## src/rtl/spec_tlb_if.sv

```systemverilog
// Request/response and page-table handshake bundle for the speculative TLB.
interface spec_tlb_if;
    logic        TRANS_RQST;
    logic        SPEC_TLB_RQST;
    logic [8:0]  VIRT_ADDR_LOOKUP;
    logic        SPEC_HIT;
    logic        TLB_HIT;
    logic [8:0]  PHY_ADDR_TRANS;
    logic        DONE_TRANS;
    logic        PAGE_8B_RQST;
    logic [5:0]  PAGE_8B_LOOKUP;
    logic [11:0] PAGE_8B_RECV;
    logic        PAGE_8B_COMPLETE;
    logic        PAGE_32B_RQST;
    logic [3:0]  PAGE_32B_LOOKUP;
    logic [7:0]  PAGE_32B_RECV;
    logic        PAGE_32B_COMPLETE;

    // Requester and page-table side.
    modport master (
        output TRANS_RQST, SPEC_TLB_RQST, VIRT_ADDR_LOOKUP,
        output PAGE_8B_RECV, PAGE_8B_COMPLETE, PAGE_32B_RECV, PAGE_32B_COMPLETE,
        input  SPEC_HIT, TLB_HIT, PHY_ADDR_TRANS, DONE_TRANS,
        input  PAGE_8B_RQST, PAGE_8B_LOOKUP, PAGE_32B_RQST, PAGE_32B_LOOKUP
    );

    // TLB side.
    modport slave (
        input  TRANS_RQST, SPEC_TLB_RQST, VIRT_ADDR_LOOKUP,
        input  PAGE_8B_RECV, PAGE_8B_COMPLETE, PAGE_32B_RECV, PAGE_32B_COMPLETE,
        output SPEC_HIT, TLB_HIT, PHY_ADDR_TRANS, DONE_TRANS,
        output PAGE_8B_RQST, PAGE_8B_LOOKUP, PAGE_32B_RQST, PAGE_32B_LOOKUP
    );
endinterface

```

## src/rtl/spec_tlb_unit.sv

```systemverilog
// Fully-associative TLB for 8B/32B pages with two-level page walk on miss
// and neighbour-based speculative translation.
module spec_tlb_unit #(
    parameter int unsigned NUM_ENTRIES = 4
) (
    input logic       clk,
    input logic       rst_n,
    spec_tlb_if.slave bus
);

    localparam int unsigned IDX_W = (NUM_ENTRIES > 1) ? $clog2(NUM_ENTRIES) : 1;

    typedef struct packed {
        logic       valid;
        logic       size;
        logic [5:0] vpn;
        logic [5:0] ppn;
    } tlb_entry_t;

    typedef enum logic [2:0] {
        S_IDLE,
        S_LOOKUP,
        S_WALK32,
        S_WAIT32,
        S_WALK8,
        S_WAIT8,
        S_RESP
    } state_t;

    state_t           state;
    tlb_entry_t       entries [NUM_ENTRIES];
    logic [IDX_W-1:0] ptr;
    logic [8:0]       va;
    logic             spec_en;
    logic             spec_made;
    logic [8:0]       spec_pa;
    logic [8:0]       res_pa;
    logic             res_hit;
    logic             res_valid;

    logic             hit;
    logic [8:0]       hit_pa;
    logic             free_found;
    logic [IDX_W-1:0] free_idx;
    logic [IDX_W-1:0] fill_idx;
    logic             cand_found;
    logic [5:0]       cand_ppn;
    logic [8:0]       cand_pa;
    logic             unused_bits;

    assign unused_bits = ^{bus.PAGE_8B_RECV[10:6], bus.PAGE_32B_RECV[6:4]};

    // Associative match (lowest index wins), first free slot and speculation source.
    always_comb begin
        hit        = 1'b0;
        hit_pa     = '0;
        free_found = 1'b0;
        free_idx   = '0;
        cand_found = 1'b0;
        cand_ppn   = '0;
        for (int i = 0; i < int'(NUM_ENTRIES); i++) begin
            if (entries[i].valid && !hit) begin
                if (!entries[i].size && (entries[i].vpn == va[8:3])) begin
                    hit    = 1'b1;
                    hit_pa = {entries[i].ppn, va[2:0]};
                end else if (entries[i].size && (entries[i].vpn[5:2] == va[8:5])) begin
                    hit    = 1'b1;
                    hit_pa = {entries[i].ppn[3:0], va[4:0]};
                end
            end
            if (!entries[i].valid && !free_found) begin
                free_found = 1'b1;
                free_idx   = IDX_W'(i);
            end
            if (entries[i].valid && !entries[i].size && !cand_found &&
                (entries[i].vpn[5:2] == va[8:5])) begin
                cand_found = 1'b1;
                cand_ppn   = entries[i].ppn + (va[8:3] - entries[i].vpn);
            end
        end
        cand_pa  = {cand_ppn, va[2:0]};
        fill_idx = free_found ? free_idx : ptr;
    end

    // Control FSM with registered outputs; one-cycle strobes default low.
    always_ff @(posedge clk or negedge rst_n) begin
        if (!rst_n) begin
            state               <= S_IDLE;
            ptr                 <= '0;
            va                  <= '0;
            spec_en             <= 1'b0;
            spec_made           <= 1'b0;
            spec_pa             <= '0;
            res_pa              <= '0;
            res_hit             <= 1'b0;
            res_valid           <= 1'b0;
            bus.SPEC_HIT        <= 1'b0;
            bus.TLB_HIT         <= 1'b0;
            bus.PHY_ADDR_TRANS  <= '0;
            bus.DONE_TRANS      <= 1'b0;
            bus.PAGE_8B_RQST    <= 1'b0;
            bus.PAGE_8B_LOOKUP  <= '0;
            bus.PAGE_32B_RQST   <= 1'b0;
            bus.PAGE_32B_LOOKUP <= '0;
            for (int i = 0; i < int'(NUM_ENTRIES); i++) begin
                entries[i] <= '0;
            end
        end else begin
            bus.DONE_TRANS    <= 1'b0;
            bus.PAGE_8B_RQST  <= 1'b0;
            bus.PAGE_32B_RQST <= 1'b0;
            case (state)
                S_IDLE: begin
                    if (bus.TRANS_RQST) begin
                        va           <= bus.VIRT_ADDR_LOOKUP;
                        spec_en      <= bus.SPEC_TLB_RQST;
                        spec_made    <= 1'b0;
                        bus.SPEC_HIT <= 1'b0;
                        bus.TLB_HIT  <= 1'b0;
                        state        <= S_LOOKUP;
                    end
                end
                S_LOOKUP: begin
                    if (hit) begin
                        res_pa    <= hit_pa;
                        res_hit   <= 1'b1;
                        res_valid <= 1'b1;
                        state     <= S_RESP;
                    end else begin
                        res_hit   <= 1'b0;
                        spec_made <= spec_en && cand_found;
                        spec_pa   <= cand_pa;
                        state     <= S_WALK32;
                    end
                end
                S_WALK32: begin
                    bus.PAGE_32B_RQST   <= 1'b1;
                    bus.PAGE_32B_LOOKUP <= va[8:5];
                    state               <= S_WAIT32;
                end
                S_WAIT32: begin
                    if (bus.PAGE_32B_COMPLETE) begin
                        if (bus.PAGE_32B_RECV[7]) begin
                            res_pa            <= {bus.PAGE_32B_RECV[3:0], va[4:0]};
                            res_valid         <= 1'b1;
                            entries[fill_idx] <= '{valid: 1'b1, size: 1'b1,
                                                   vpn: {va[8:5], 2'b00},
                                                   ppn: {2'b00, bus.PAGE_32B_RECV[3:0]}};
                            if (!free_found) begin
                                ptr <= (ptr == IDX_W'(NUM_ENTRIES - 1)) ? '0 : ptr + 1'b1;
                            end
                            state <= S_RESP;
                        end else begin
                            state <= S_WALK8;
                        end
                    end
                end
                S_WALK8: begin
                    bus.PAGE_8B_RQST   <= 1'b1;
                    bus.PAGE_8B_LOOKUP <= va[8:3];
                    state              <= S_WAIT8;
                end
                S_WAIT8: begin
                    if (bus.PAGE_8B_COMPLETE) begin
                        if (bus.PAGE_8B_RECV[11]) begin
                            res_pa            <= {bus.PAGE_8B_RECV[5:0], va[2:0]};
                            res_valid         <= 1'b1;
                            entries[fill_idx] <= '{valid: 1'b1, size: 1'b0,
                                                   vpn: va[8:3],
                                                   ppn: bus.PAGE_8B_RECV[5:0]};
                            if (!free_found) begin
                                ptr <= (ptr == IDX_W'(NUM_ENTRIES - 1)) ? '0 : ptr + 1'b1;
                            end
                        end else begin
                            res_pa    <= '0;
                            res_valid <= 1'b0;
                        end
                        state <= S_RESP;
                    end
                end
                S_RESP: begin
                    bus.DONE_TRANS     <= 1'b1;
                    bus.PHY_ADDR_TRANS <= res_pa;
                    bus.TLB_HIT        <= res_hit;
                    bus.SPEC_HIT       <= !res_hit && spec_made && res_valid && (spec_pa == res_pa);
                    state              <= S_IDLE;
                end
                default: state <= S_IDLE;
            endcase
        end
    end

endmodule

```

## src/flat_wrapper.sv

```systemverilog
// flat-port wrapper written by rule: the top's interface ports become plain ports
module spec_tlb_unit_flat 
#(
    parameter int unsigned NUM_ENTRIES = 4
)
  (clk, rst_n, bus_TRANS_RQST, bus_SPEC_TLB_RQST, bus_VIRT_ADDR_LOOKUP, bus_PAGE_8B_RECV, bus_PAGE_8B_COMPLETE, bus_PAGE_32B_RECV, bus_PAGE_32B_COMPLETE, bus_SPEC_HIT, bus_TLB_HIT, bus_PHY_ADDR_TRANS, bus_DONE_TRANS, bus_PAGE_8B_RQST, bus_PAGE_8B_LOOKUP, bus_PAGE_32B_RQST, bus_PAGE_32B_LOOKUP);
  spec_tlb_if bus_i ();
  input logic clk;
  input logic rst_n;
  input wire logic [$bits(bus_i.TRANS_RQST)-1:0] bus_TRANS_RQST;
  input wire logic [$bits(bus_i.SPEC_TLB_RQST)-1:0] bus_SPEC_TLB_RQST;
  input wire logic [$bits(bus_i.VIRT_ADDR_LOOKUP)-1:0] bus_VIRT_ADDR_LOOKUP;
  input wire logic [$bits(bus_i.PAGE_8B_RECV)-1:0] bus_PAGE_8B_RECV;
  input wire logic [$bits(bus_i.PAGE_8B_COMPLETE)-1:0] bus_PAGE_8B_COMPLETE;
  input wire logic [$bits(bus_i.PAGE_32B_RECV)-1:0] bus_PAGE_32B_RECV;
  input wire logic [$bits(bus_i.PAGE_32B_COMPLETE)-1:0] bus_PAGE_32B_COMPLETE;
  output wire logic [$bits(bus_i.SPEC_HIT)-1:0] bus_SPEC_HIT;
  output wire logic [$bits(bus_i.TLB_HIT)-1:0] bus_TLB_HIT;
  output wire logic [$bits(bus_i.PHY_ADDR_TRANS)-1:0] bus_PHY_ADDR_TRANS;
  output wire logic [$bits(bus_i.DONE_TRANS)-1:0] bus_DONE_TRANS;
  output wire logic [$bits(bus_i.PAGE_8B_RQST)-1:0] bus_PAGE_8B_RQST;
  output wire logic [$bits(bus_i.PAGE_8B_LOOKUP)-1:0] bus_PAGE_8B_LOOKUP;
  output wire logic [$bits(bus_i.PAGE_32B_RQST)-1:0] bus_PAGE_32B_RQST;
  output wire logic [$bits(bus_i.PAGE_32B_LOOKUP)-1:0] bus_PAGE_32B_LOOKUP;
  assign bus_i.TRANS_RQST = bus_TRANS_RQST;
  assign bus_i.SPEC_TLB_RQST = bus_SPEC_TLB_RQST;
  assign bus_i.VIRT_ADDR_LOOKUP = bus_VIRT_ADDR_LOOKUP;
  assign bus_i.PAGE_8B_RECV = bus_PAGE_8B_RECV;
  assign bus_i.PAGE_8B_COMPLETE = bus_PAGE_8B_COMPLETE;
  assign bus_i.PAGE_32B_RECV = bus_PAGE_32B_RECV;
  assign bus_i.PAGE_32B_COMPLETE = bus_PAGE_32B_COMPLETE;
  assign bus_SPEC_HIT = bus_i.SPEC_HIT;
  assign bus_TLB_HIT = bus_i.TLB_HIT;
  assign bus_PHY_ADDR_TRANS = bus_i.PHY_ADDR_TRANS;
  assign bus_DONE_TRANS = bus_i.DONE_TRANS;
  assign bus_PAGE_8B_RQST = bus_i.PAGE_8B_RQST;
  assign bus_PAGE_8B_LOOKUP = bus_i.PAGE_8B_LOOKUP;
  assign bus_PAGE_32B_RQST = bus_i.PAGE_32B_RQST;
  assign bus_PAGE_32B_LOOKUP = bus_i.PAGE_32B_LOOKUP;
  spec_tlb_unit #(.NUM_ENTRIES(NUM_ENTRIES)) u_core (.clk(clk), .rst_n(rst_n), .bus(bus_i));
endmodule
```

## config.mk

```make
export PLATFORM = asap7
export DESIGN_NAME = spec_tlb_unit_flat
export DESIGN_NICKNAME = d
export VERILOG_FILES = /design/src/rtl/spec_tlb_if.sv /design/src/rtl/spec_tlb_unit.sv /design/src/flat_wrapper.sv
export SDC_FILE = /design/constraint.sdc
export NUM_CORES = 1
export LEC_CHECK = 0
export BUFFER_PORTS_ARGS = -buffer_cell BUFx2_ASAP7_75t_R
export CORE_MARGIN = 1.2
export CORE_UTILIZATION = 45
export CORNER = BC
export CTS_CLUSTER_DIAMETER = 10
export DETAILED_ROUTE_END_ITERATION = 10
export SLEW_MARGIN = 15
export SYNTH_ARGS = -nofsm -noshare
export SYNTH_HDL_FRONTEND = slang
export SYNTH_SLANG_ARGS = --single-unit
```

## constraint.sdc

```tcl
# times in ps, capacitances in fF
create_clock -name clk -period 440 [get_ports clk]
set_input_delay 22 -clock clk [delete_from_list [all_inputs] [get_ports clk]]
set_output_delay 22 -clock clk [all_outputs]
set_load 2 [all_outputs]
```

* Word level (Yosys, flattened, before mapping)
Index checks and enable logic that the tools add are counted.
Operators by class: multipliers 0, div/mod/pow operators 0, muxes and demuxes 83, shift operators 0, reductions and logical operators 58, add/subtract/negate cells 9, eq/ne operators 23, order comparisons 2, bitwise operators 2
Operators with widths (count):
- $mux W56 | 4
- $mux W9 | 17
- $bwmux W56 | 2
- $pmux W56 S2 | 1
- $mux W1 | 32
- $logic_and A1 B1 Y1 | 30
- $demux W14 S2 | 1
- $pmux W9 S3 | 1
- $add A6 B6 Y6 | 4
- $eq A6 B6 Y1 | 4
- $mux W6 | 4
- $sub A6 B6 Y6 | 4
- $mux W2 | 10
- $pmux W3 S6 | 1
- $eq A4 B4 Y1 | 4
- $logic_not A1 Y1 | 16
- $mux W14 | 1
- $mux W3 | 4
- $ne A2 B2 Y1 const B | 6
- $reduce_and A5 Y1 | 2
- $eq A3 B3 Y1 const B | 3
- $eq A9 B9 Y1 | 1
- $eq A3 B2 Y1 const B | 2
- $pmux W1 S2 | 3
- other kinds (15) | 20
Word-level totals: bits in latches 0, memories 0, RAM bits 0, register bits 116, bits in read-only memories 0, input bits 35, word-level logic and storage cells 210

* Longest topological paths before layout
Gate-level depths: netlist (run 1).
depth after elaboration 19, mapped depth 14, depth with buffers taken out 14

* Least setup slack after synthesis (run 1)
No wires, ideal clock.
kind register to register, start register u_core.va[4], end register u_core.spec_pa[8], cell stages (with the launch flop) 12, data arrival time 348.4 ps, slack 77.0 ps, required time 425.4 ps, library setup time 14.6 ps, cells stage by stage DFFASRHQNx1 > FAx1 > FAx1 > FAx1 > FAx1 > FAx1 > XOR2x2 > XNOR2x2 > XNOR2x2 > AND3x1 > AO221x1 > OA21x2
On the way: cells in the longest elaborated chain, start to end 15, elaborated cells between the ends (all ways) 39
RTL lines:
- start, declared | RTL line spec_tlb_unit.sv:33 | logic [8:0] va;
- start signal, assigned | RTL line spec_tlb_unit.sv:115 | va <= bus.VIRT_ADDR_LOOKUP;
- $eq A6 B6 Y1 | RTL line spec_tlb_unit.sv:63 | if (!entries[i].size && (entries[i].vpn == va[8:3])) begin
- $logic_and A1 B1 Y1 | RTL line spec_tlb_unit.sv:63
- $mux W1 | RTL line spec_tlb_unit.sv:63
- $mux W1 | RTL line spec_tlb_unit.sv:62 | if (entries[i].valid && !hit) begin
- $mux W1 / $logic_not A1 Y1 (equally long branches) | RTL line spec_tlb_unit.sv:66, spec_tlb_unit.sv:62
- $mux W1 / $logic_and A1 B1 Y1 (equally long branches) | RTL line spec_tlb_unit.sv:63, spec_tlb_unit.sv:62
- $mux W1 | RTL line spec_tlb_unit.sv:62
- $mux W1 / $logic_not A1 Y1 (equally long branches) | RTL line spec_tlb_unit.sv:66, spec_tlb_unit.sv:62
- $mux W1 / $logic_and A1 B1 Y1 (equally long branches) | RTL line spec_tlb_unit.sv:63, spec_tlb_unit.sv:62
- $mux W1 | RTL line spec_tlb_unit.sv:62
- $mux W1 / $logic_not A1 Y1 (equally long branches) | RTL line spec_tlb_unit.sv:66, spec_tlb_unit.sv:62
- $mux W1 / $logic_and A1 B1 Y1 (equally long branches) | RTL line spec_tlb_unit.sv:63, spec_tlb_unit.sv:62
- $mux W1 | RTL line spec_tlb_unit.sv:62
- $not A1 Y1 (no line)
- $reduce_and A2 Y1 (no line)
- end signal, assigned | RTL line spec_tlb_unit.sv:132 | spec_pa <= cand_pa;
- end, declared | RTL line spec_tlb_unit.sv:36 | logic [8:0] spec_pa;
Several ways; a longest one is shown, not always the timed one. A chain may end at the register's enable or synchronous reset.

* Worst setup path in the final report (run 1)
Same ends and word-level chain as after synthesis.

==> impl_metrics.env, run 1 <==
export IMPL_rows=57
export IMPL_cpPeakStageDelay_ps=66
export IMPL_drt_drc_violations_left=0
export IMPL_gp_congestion=0.6416
export IMPL_fmax_mhz=2606
export IMPL_first_iter_violations=225
export IMPL_grtUsageTotal_pct=9.977
export IMPL_outcome="finished, violations left"
export IMPL_drive_gt1_share_pct=37.00
export IMPL_htree_levels=4
export IMPL_die_area_um2=329.2
export IMPL_cts_sinks=116
export IMPL_crit_arrival_ps=433
export IMPL_cts_buffers=17
export IMPL_crit_path_frequent_cell="FAx1"
export IMPL_ys_seq_area_share_pct=39.41
export IMPL_finalCriticalPeriod_ps=383.7
export IMPL_ys_flop_type="DFFASRHQNx1"
export IMPL_io_buffers=50
export IMPL_instances_no_fill=1095
export IMPL_powerDensity_nw_per_um2=25990
export IMPL_fin_skew_ps=8.049
export IMPL_rsz0062_at_grt="false"
export IMPL_dr_pass1_iters=5
export IMPL_yosys_cell_types_count=47
export IMPL_timing_hold_ws_ps=-2.511
export IMPL_synth_area_per_cell_um2=0.1458
export IMPL_routed_via_density=7.243
export IMPL_fin_crit_sh_pct=87.20
export IMPL_synth_area_um2=111.6
export IMPL_max_slew_margin_pct=40.81
export IMPL_switching_share_pct=40.46
export IMPL_async_flop_share_pct=100.0
export IMPL_die_y_um=18.15
export IMPL_crit_chain="BUFx3, FAx1, AO21x1, OAI21x1, FAx1, FAx1, FAx1, XOR2x2, XNOR2x2, XNOR2x2, AO21x1, OA21x2"
export IMPL_crit_path_max_fanout=12
export IMPL_antenna_cells=0
export IMPL_dpl_cell_count=1017
export IMPL_worstPathRequired_ps=489
export IMPL_p_sw_w=0.001366
export IMPL_synth_seq_cells=116
export IMPL_seqCellArea_um2=43.97
export IMPL_ys_warn_count=1
export IMPL_crit_type="reg -> reg"
export IMPL_path_clk_slew_ps=12
export IMPL_grt_pass1_vias=7213
export IMPL_cts_tree="built"
export IMPL_netlist_instances=765
export IMPL_fin_util_pct=53.91
export IMPL_clock_path_buffers=2
export IMPL_die_w_um=18.15
export IMPL_ant_nets=0
export IMPL_clk_latency_ps=67
export IMPL_drt_total_wl_mm=2.644
export IMPL_start_util_pct=46.29
export IMPL_failed_checks="hold timing"
export IMPL_fill_cells=1299
export IMPL_slowest_stage="FAx1"
export IMPL_clockPowerShare_pct=14.4
export IMPL_worstMarginPinSlew_ps=189.4
export IMPL_wl_m2_um=982
export IMPL_leakage_nw=72.07
export IMPL_startpoint_type="flop"
export IMPL_multiInputGateArea_um2=60.29
export IMPL_wire_per_inst_um=2.415
export IMPL_drv_cap=0
export IMPL_seqPwrFrac_pct=25.9
export IMPL_cp_end_kind="flop"
export IMPL_setup_viol=0
export IMPL_io_pins=59
export IMPL_coreArea_um2=241.0
export IMPL_intPower_w=0.002011
export IMPL_hold_violations=3
export IMPL_slew_violations=0
export IMPL_m4_length_um=229
export IMPL_num_vias=7931
export IMPL_dp_hpwl_mm=2.035
export IMPL_cts_root_buf="BUFx4"
export IMPL_grt_max_degree=50
export IMPL_setup_tns_ps=0
export IMPL_min_path_type="in -> async"
export IMPL_m3WireLength_mm=1.347
export IMPL_combPwrFrac_pct=59.6
export IMPL_ir_worst_vdd_mv=7.721
export IMPL_grt_first_pass_wirelength_mm=4.060
export IMPL_final_nets=1034
export IMPL_grt_overflow_total=0
export IMPL_area_growth_pct=16.45
export IMPL_cts_setup_buffers=0
registers in the layout (all words and copies together) (netlist names), 3 cells and up:
| signal | cells |
|---|---|
| u_core.bus.PAGE_8B_LOOKUP | 6 |
| u_core.entries | 56 |
| u_core.bus.PHY_ADDR_TRANS | 9 |
| u_core.state | 3 |
| u_core.spec_pa | 9 |
| u_core.va | 9 |
| u_core.bus.PAGE_32B_LOOKUP | 4 |
| u_core.res_pa | 9 |
cells in the final DEF, fill, tap and decap left out, drive strengths merged, types with 5 or more instances in the layout:
| cell type | instances |
|---|---|
| BUF | 128 |
| DFFASRHQN | 116 |
| TIEHI | 116 |
| INV | 103 |
| OA21 | 86 |
| NAND2 | 79 |
| XNOR2 | 50 |
| AO21 | 43 |
| AND2 | 40 |
| FA | 31 |
| AND3 | 22 |
| OR3 | 21 |
| XOR2 | 19 |
| NOR2 | 15 |
| AO221 | 13 |
| OAI22 | 11 |
| OR2 | 9 |
| AOI21 | 9 |
| AO32 | 9 |
| OR4 | 9 |
| AND5 | 7 |
| AND4 | 7 |
| OAI21 | 6 |
| OA22 | 5 |
final cells by class:
class                           count  share of cell area [%]
Clock buffer                       23                   3.456
Clock inverter                      9                  0.6172
Inverter                           94                   3.176
Multi-Input combinational cell    518                   46.40
Sequential cell                   116                   33.85
Tap cell                          114                   2.559
Tie cell                          116                   3.905
Timing Repair Buffer              105                   6.037
layer usage:
layer	share of wire [%]	global-route usage, %	up-vias
M6	0.42	0.3413	4
M2	37	22.91	4615
M4	8.7	2.477	54
M1	-	-	2808
M7	0.45	0.3993	-
M5	2.3	1.995	6
M3	51	20.77	444
cell families after synthesis:
family,share of synthesized area (%)
fa+ha+maj,5.672
other cells,0.03921
simple gates,17.84
compound gates,20.60
buf+inv,6.508
flops,39.41
xor+xnor,9.932
critical path: cells and delay by family, from the launching register on:
family                   cells  cell delay, ps
adder cells (fa/ha/maj)      4             136
XOR/XNOR                     3              75
AO/OA/AOI/OAI                4              66
flip-flops                   1              57
buffers and inverters        1              33
timing repair:
action | CTS | global route
hold buffers | 46 | 0
gates resized for setup | 0 | 0
endpoints found under the hold margin | 65 | 0
final timing paths:
| kind | startpoint | end | slack [ps] | cells after the start |
|---|---|---|---|---|
| setup / recovery | u_core.va[4] | u_core.spec_pa[8] | 56 | 12 |
| hold / removal | rst_n | u_core.bus.PHY_ADDR_TRANS[5] | -3 | 3 |
| setup reg to reg | u_core.va[4] | u_core.spec_pa[8] | 56 | 12 |
| hold reg to reg | u_core.res_hit | u_core.bus.TLB_HIT | 38 | 1 |
| max in group asynchronous | rst_n | u_core.entries[37] | 345 | 4 |
| min in group clk | bus_PAGE_8B_RECV[0] | u_core.res_pa[3] | 2 | 4 |
synthesized netlist by cell type (7+ instances only):
library cell  count  area [um2]
AND2x2           39       3.412
AND3x1           22       1.925
AND5x1            7      0.8165
AO21x1           43       3.762
AO221x1          13       1.895
AO32x1            9       1.050
AOI21x1           9       1.050
BUFx2            23       1.677
DFFASRHQNx1     116       43.97
FAx1             31       6.328
INVx1            93       4.068
NAND2x1          79       6.911
NOR2x1           14       1.225
OA21x2           86       8.777
OAI22x1          11       1.604
OR2x2             9      0.7873
OR3x1            19       1.662
OR4x1             8      0.8165
XNOR2x2          50       8.019
XOR2x2           18       2.887
power groups by stage:
stage               Sequential (W)  Clock (W)  Combinational [W]
global route              0.000891   0.000503            0.00210
floorplan                 0.000818          0            0.00182
CTS                       0.000878   0.000488            0.00202
finish                    0.000876   0.000487            0.00201
detailed placement        0.000886          0            0.00199
global placement          0.000883          0            0.00198
stage by stage:
step | instance area [um2] | worst slack, ps | hold slack, ps | total power [W]
after CTS | 129.9 | 57.09 | 1.413 | 0.003385
final | 129.9 | 56.32 | -2.511 | 0.003377
after floorplan | 116.6 | 76.97 | 5.097 | 0.002638
after global placement | 121.3 | 64.33 | 37.20 | 0.002865
after global routing | 129.9 | 43.40 | 0.9268 | 0.003494
after detailed placement | 121.3 | 60.25 | 37.25 | 0.002878
Note: power is estimated with default switching activity, not from simulation.
==> run 2, diff against run 1 <==
Settings changed: BUFFER_PORTS_ARGS -buffer_cell BUFx2_ASAP7_75t_R to -buffer_cell BUFx3_ASAP7_75t_R.
==> impl_metrics.env, run 2 (synthesis results as in run 1) <==
export IMPL_outcome="finished, final reports clean"
export IMPL_mostFrequentLayoutCells="DFFASRHQNx1, TIEHIx1, INVx1"
export IMPL_ctsHoldBuffers=44
export IMPL_instances_no_fill=1097
export IMPL_cpPeakStageDelay_ps=59
export IMPL_crit_buf_inv=1
export IMPL_die_y_um=18.15
export IMPL_htree_levels=4
export IMPL_clk_latency_ps=63
export IMPL_slew_violations=0
export IMPL_cts_buffers=17
export IMPL_grt_util_m4_pct=2.285
export IMPL_fin_skew_ps=4.069
export IMPL_ant_nets=0
export IMPL_slowest_stage="FAx1"
export IMPL_finalCriticalPeriod_ps=364.8
export IMPL_leakage_nw=73.92
export IMPL_r2r_start="u_core.va[4]"
export IMPL_dp_hpwl_mm=2.016
export IMPL_gr_usage_m2_pct=23.34
export IMPL_fmax_mhz=2741
export IMPL_hold_violations=0
export IMPL_path_clk_slew_ps=11
export IMPL_setup_tns_ps=0
export IMPL_setup_viol=0
export IMPL_worstPathRequired_ps=487
export IMPL_coreArea_um2=241.0
export IMPL_m3_usage_pct=21.21
export IMPL_drt_drc_violations_left=0
export IMPL_max_slew_margin_pct=45.30
export IMPL_crit_path_frequent_cell="FAx1"
export IMPL_cts_setup_buffers=0
export IMPL_crit_family="adder cells"
export IMPL_gp_congestion=0.6123
export IMPL_area_growth_pct=17.75
export IMPL_die_area_um2=329.2
export IMPL_drv_cap=0
export IMPL_num_vias=8101
export IMPL_min_path_type="in -> reg"
export IMPL_drt_total_wl_mm=2.688
export IMPL_hp_start="bus_PAGE_32B_RECV[7]"
export IMPL_crit_type="reg -> reg"
export IMPL_cts_root_buf="BUFx4"
export IMPL_grt_busiest_layer="M2"
export IMPL_startpoint_type="flop"
export IMPL_grt_pass1_vias=7321
export IMPL_io_buffers=50
export IMPL_hold_depth=4
export IMPL_grt_max_degree=90
export IMPL_cp_end_kind="flop"
export IMPL_grt_first_pass_wirelength_mm=4.069
export IMPL_fin_crit_sh_pct=82.91
export IMPL_rows=57
export IMPL_cts_tree="built"
export IMPL_rsz0062_at_grt="false"
export IMPL_drive_gt1_share_pct=37.13
export IMPL_crit_path_max_fanout=5
export IMPL_first_iter_violations=204
export IMPL_grt_overflow_total=0
export IMPL_antenna_cells=0
export IMPL_wire_per_inst_um=2.450
export IMPL_crit_arrival_ps=412
export IMPL_start_util_pct=46.29
export IMPL_dpl_cell_count=1015
export IMPL_reg2reg_slack_ps=75
export IMPL_die_w_um=18.15
export IMPL_io_pins=59
export IMPL_largest_register_ffs=56
export IMPL_clock_path_buffers=2
export IMPL_final_nets=1036
export IMPL_regMostFlops="u_core.entries"
export IMPL_regToRegEndpoint="u_core.spec_pa[8]"
export IMPL_crit_path_start="u_core.va[4]"
export IMPL_r2r_cells=12
export IMPL_whs_endpoint="u_core.state[1]"
export IMPL_cts_repair_resized=0
export IMPL_dr_pass1_iters=4
export IMPL_powerDensity_nw_per_um2=26100
export IMPL_crit_chain="BUFx3, FAx1, AO21x1, OAI21x1, FAx1, FAx1, FAx1, XOR2x2, XNOR2x2, XNOR2x2, AO21x1, OA21x2"
export IMPL_worstMarginPinSlew_ps=175.0
export IMPL_routed_via_density=7.385
export IMPL_ir_worst_vdd_mv=6.288
export IMPL_cts_sinks=116
export IMPL_grtUsageTotal_pct=10.02
## run 2: changes by cell type in the layout (fill, tap and decap cells not counted)
cell / delta
BUFx12: +3
BUFx16f: +2
BUFx3: +49
INVx5: -3
BUFx2: -45
INVx3: +1
BUFx6f: -1
BUFx8: -2
INVx4: -2
## run 2: cell type report
type | instances | area [um2]
tie cells | 116 | 5.074
repair buffers | 107 | 9.127
flip-flops and latches | 116 | 43.97
clock buffers | 27 | 5.059
clock inverters | 5 | 0.3937
fillers | 1242 | 109.6
inverters | 94 | 4.126
well taps | 114 | 3.324
multi-input cells | 518 | 60.29
## run 2: routing by layer
metal  vias up  routed length [um]
M1        2812                   -
M3         522                1383
M5           4                  39
M7           -                   0
M2        4721                1012
M4          42                 246
M6           0                   6
## run 2: metrics by stage
step / utilization, % / total power, W / cell area, um2 / hold WS, ps / setup slack [ps]
after floorplan: - / 0.002638 / 116.6 / 5.097 / 76.97
after global placement: 50.53 / 0.002890 / 121.8 / 36.14 / 80.46
after detailed placement: 50.53 / 0.002907 / 121.8 / 36.43 / 76.70
after CTS: 54.12 / 0.003427 / 130.4 / 0.5334 / 74.52
after global routing: 54.51 / 0.003542 / 131.4 / 0.8302 / 58.39
final: 54.51 / 0.003429 / 131.4 / 2.508 / 75.19
## run 2: how the worst max path moves through the flow
stage / slack [ps] / end / cells past startpoint
after floorplan: 77 / u_core.spec_pa[8] / 11
after global placement: 80 / u_core.spec_pa[8] / 14
after detailed placement: 77 / u_core.spec_pa[8] / 12
after CTS: 75 / u_core.spec_pa[8] / 12
after global routing: 58 / u_core.spec_pa[8] / 12
final: 75 / u_core.spec_pa[8] / 12
## run 2: power by group
part | internal, W | switching [W]
Combinational | 0.00109 | 0.000967
Sequential | 0.000642 | 0.000234
Clock | 0.000323 | 0.000174
## run 2: tightest hold or removal path, cell delays in order
cell,delay [ps]
BUFx3,12
OR2x2,15
AO21x1,13
AO21x1,14
==> run 3, diff against run 2 <==
Settings changed: ABC_AREA set to 1, PLACE_DENSITY set to 0.67.
Clock period 440 ps to 300 ps, I/O delays scaled along.
==> impl_metrics.env, run 3 <==
export IMPL_outcome="finished, violations left"
export IMPL_failed_checks="setup timing"
export IMPL_grt_max_degree=53
export IMPL_regToRegEndpoint="u_core.spec_pa[8]"
export IMPL_synth_area_per_cell_um2=0.1399
export IMPL_crit_path_start="u_core.va[4]"
export IMPL_startpoint_type="flop"
export IMPL_drt_total_wl_mm=2.517
export IMPL_fin_crit_sh_pct=112.7
export IMPL_leakage_nw=78.28
export IMPL_num_vias=8212
export IMPL_area_growth_pct=23.02
export IMPL_grt_first_pass_wirelength_mm=3.948
export IMPL_crit_type="reg -> reg"
export IMPL_path_clk_slew_ps=12
export IMPL_wire_per_inst_um=2.010
export IMPL_hp_start="bus_PAGE_8B_RECV[2]"
export IMPL_netlist_instances=828
export IMPL_hold_depth=4
export IMPL_synth_top_area_cell="DFFASRHQNx1"
export IMPL_die_y_um=18.45
export IMPL_cts_root_buf="BUFx4"
export IMPL_ys_warn_count=1
export IMPL_fmax_mhz=2958
export IMPL_powerDensity_nw_per_um2=38960
export IMPL_ant_nets=0
export IMPL_fin_skew_ps=5.219
export IMPL_r2r_start="u_core.va[4]"
export IMPL_synth_area_um2=115.9
export IMPL_io_buffers=50
export IMPL_slew_violations=0
export IMPL_final_cell_area_um2=142.5
export IMPL_dr_pass1_iters=4
export IMPL_synth_seq_cells=116
export IMPL_ys_top_cells_by_area="DFFASRHQNx1, NOR2x1, AO21x1"
export IMPL_first_iter_violations=212
export IMPL_htree_levels=4
export IMPL_crit_arrival_ps=385
export IMPL_regMostFlops="u_core.entries"
export IMPL_setup_tns_ps=-43.41
export IMPL_antenna_cells=0
export IMPL_cts_sinks=116
export IMPL_finalCriticalPeriod_ps=338.0
export IMPL_ys_seq_area_share_pct=37.95
export IMPL_largest_register_ffs=56
export IMPL_ir_worst_vdd_mv=11.57
export IMPL_rsz0062_at_grt="true"
export IMPL_fin_util_pct=56.94
export IMPL_setup_viol=2
export IMPL_yosys_cell_types_count=42
export IMPL_layout_setup_ws_ps=-38.04
export IMPL_place_area_um2=130.9
export IMPL_worstPathRequired_ps=347
export IMPL_ys_flop_type="DFFASRHQNx1"
export IMPL_drv_cap=0
export IMPL_io_pins=59
export IMPL_coreArea_um2=250.3
export IMPL_reg2reg_slack_ps=-38
export IMPL_grt_overflow_total=0
export IMPL_start_util_pct=46.29
export IMPL_rows=58
export IMPL_yosys_top_cells_count="INVx1, DFFASRHQNx1, NOR2x1, AO21x1, AND3x1"
export IMPL_gp_congestion=0.6031
export IMPL_worstMarginPinSlew_ps=153.0
export IMPL_cp_end_kind="flop"
export IMPL_hold_violations=0
export IMPL_yosys_area_top_type_share_pct=37.95
export IMPL_die_w_um=18.45
export IMPL_grt_pass1_vias=7599
export IMPL_cts_repair_resized=0
export IMPL_r2r_cells=13
export IMPL_clk_latency_ps=64
export IMPL_mostFrequentLayoutCells="INVx1, DFFASRHQNx1, TIEHIx1"
export IMPL_cts_tree="built"
export IMPL_routed_via_density=6.559
export IMPL_whs_endpoint="u_core.entries[2]"
export IMPL_drt_drc_violations_left=0
export IMPL_drive_gt1_share_pct=28.61
export IMPL_grtUsageTotal_pct=9.178
export IMPL_cts_buffers=17
export IMPL_layout_commonest_cell="INVx1"
export IMPL_dp_hpwl_mm=1.898
export IMPL_crit_path_max_fanout=2
export IMPL_max_slew_margin_pct=52.19
export IMPL_min_path_type="in -> reg"
export IMPL_total_power_w=0.005553
export IMPL_die_area_um2=340.3
export IMPL_timing_hold_ws_ps=2.862
export IMPL_yosysMostFrequentCell="INVx1"
export IMPL_async_flop_share_pct=100.0
export IMPL_final_nets=1189
export IMPL_clock_path_buffers=2
run 3: cell count changes in the layout (fill, tap and decap cells not counted), moves of 24 or more:
cell	delta
AND2x2	-34
AND3x1	+36
AO21x1	+51
BUFx2	+28
BUFx3	+58
INVx1	+32
NAND2x1	-35
NOR2x1	+97
OA21x2	-71
XNOR2x2	-24
run 3: routing by layer:
| metal | vias to the layer above | routed length, um | GRT usage [%] | share of wire (%) |
|---|---|---|---|---|
| M4 | 56 | 186 | 1.762 | 7.4 |
| M6 | 0 | 0 | 0 | 0 |
| M7 | - | 0 | 0 | 0 |
| M3 | 418 | 1323 | 19.48 | 53 |
| M5 | 0 | 63 | 2.293 | 2.5 |
| M2 | 4680 | 943 | 21.14 | 37 |
| M1 | 3058 | - | - | - |
run 3: kinds of logic (layout without fill, tap and decap cells):
family / count (synthesis) / count (layout) / share of synthesized area [%]
XOR/XNOR: 59 / 59 / 8.318
buffers and inverters: 169 / 362 / 8.758
other: 1 / 116 / 0.03775
flip-flops: 116 / 116 / 37.95
AO/OA/AOI/OAI: 192 / 192 / 17.53
adder cells (fa/ha/maj): 32 / 32 / 5.574
AND/OR/NAND/NOR: 259 / 259 / 21.83
run 3: repair_timing:
action / in CTS / in global routing
setup buffers: 0 / 0
pin swaps: 0 / 1
endpoints found under the setup margin: 2 / 3
hold buffers: 80 / 0
hold endpoints to repair: 114 / 0
run 3: worst max-delay path: stages (launching register included):
cell and delay (ps):
DFFASRHQNx1 43, BUFx3 18, FAx1 39, FAx1 31, FAx1 24, FAx1 26, FAx1 22, XOR2x2 28
XOR2x2 24, XOR2x2 20, OAI22x1 11, NOR2x1 11, NAND2x1 8, OA21x2 16
run 3: how the worst max path moves through the flow:
stage | end | slack [ps] | cells past startpoint
after floorplan | u_core.spec_pa[8] | -48 | 12
after global placement | u_core.spec_pa[8] | -32 | 13
after detailed placement | u_core.spec_pa[8] | -33 | 13
after CTS | u_core.spec_pa[8] | -39 | 13
after global routing | u_core.spec_pa[8] | -53 | 13
final | u_core.spec_pa[8] | -38 | 13
run 3: area by class of cell:
cell class                      instances  area, um2
Multi-Input combinational cell        542      61.70
Sequential cell                       116      43.97
Inverter                              128      5.672
Fill cell                            1266      107.8
Tie cell                              116      5.074
Timing Repair Buffer                  202      16.91
Clock inverter                         11      1.691
Tap cell                              116      3.383
Clock buffer                           21      4.126
run 3: where the power goes:
part | internal [W] | switching [W] | leakage, nW
registers | 0.000948 | 0.000257 | 13.3
clock network | 0.000407 | 0.000293 | 4.73
logic | 0.00177 | 0.00188 | 60.2
run 3: through the flow:
step	setup slack, ps	instances
2_1_floorplan	-48.45	943
6_report	-38.04	1252
4_1_cts	-39.03	1252
5_1_grt	-52.97	1252
3_5_place_dp	-33.47	1140
3_3_place_gp	-32.24	1140
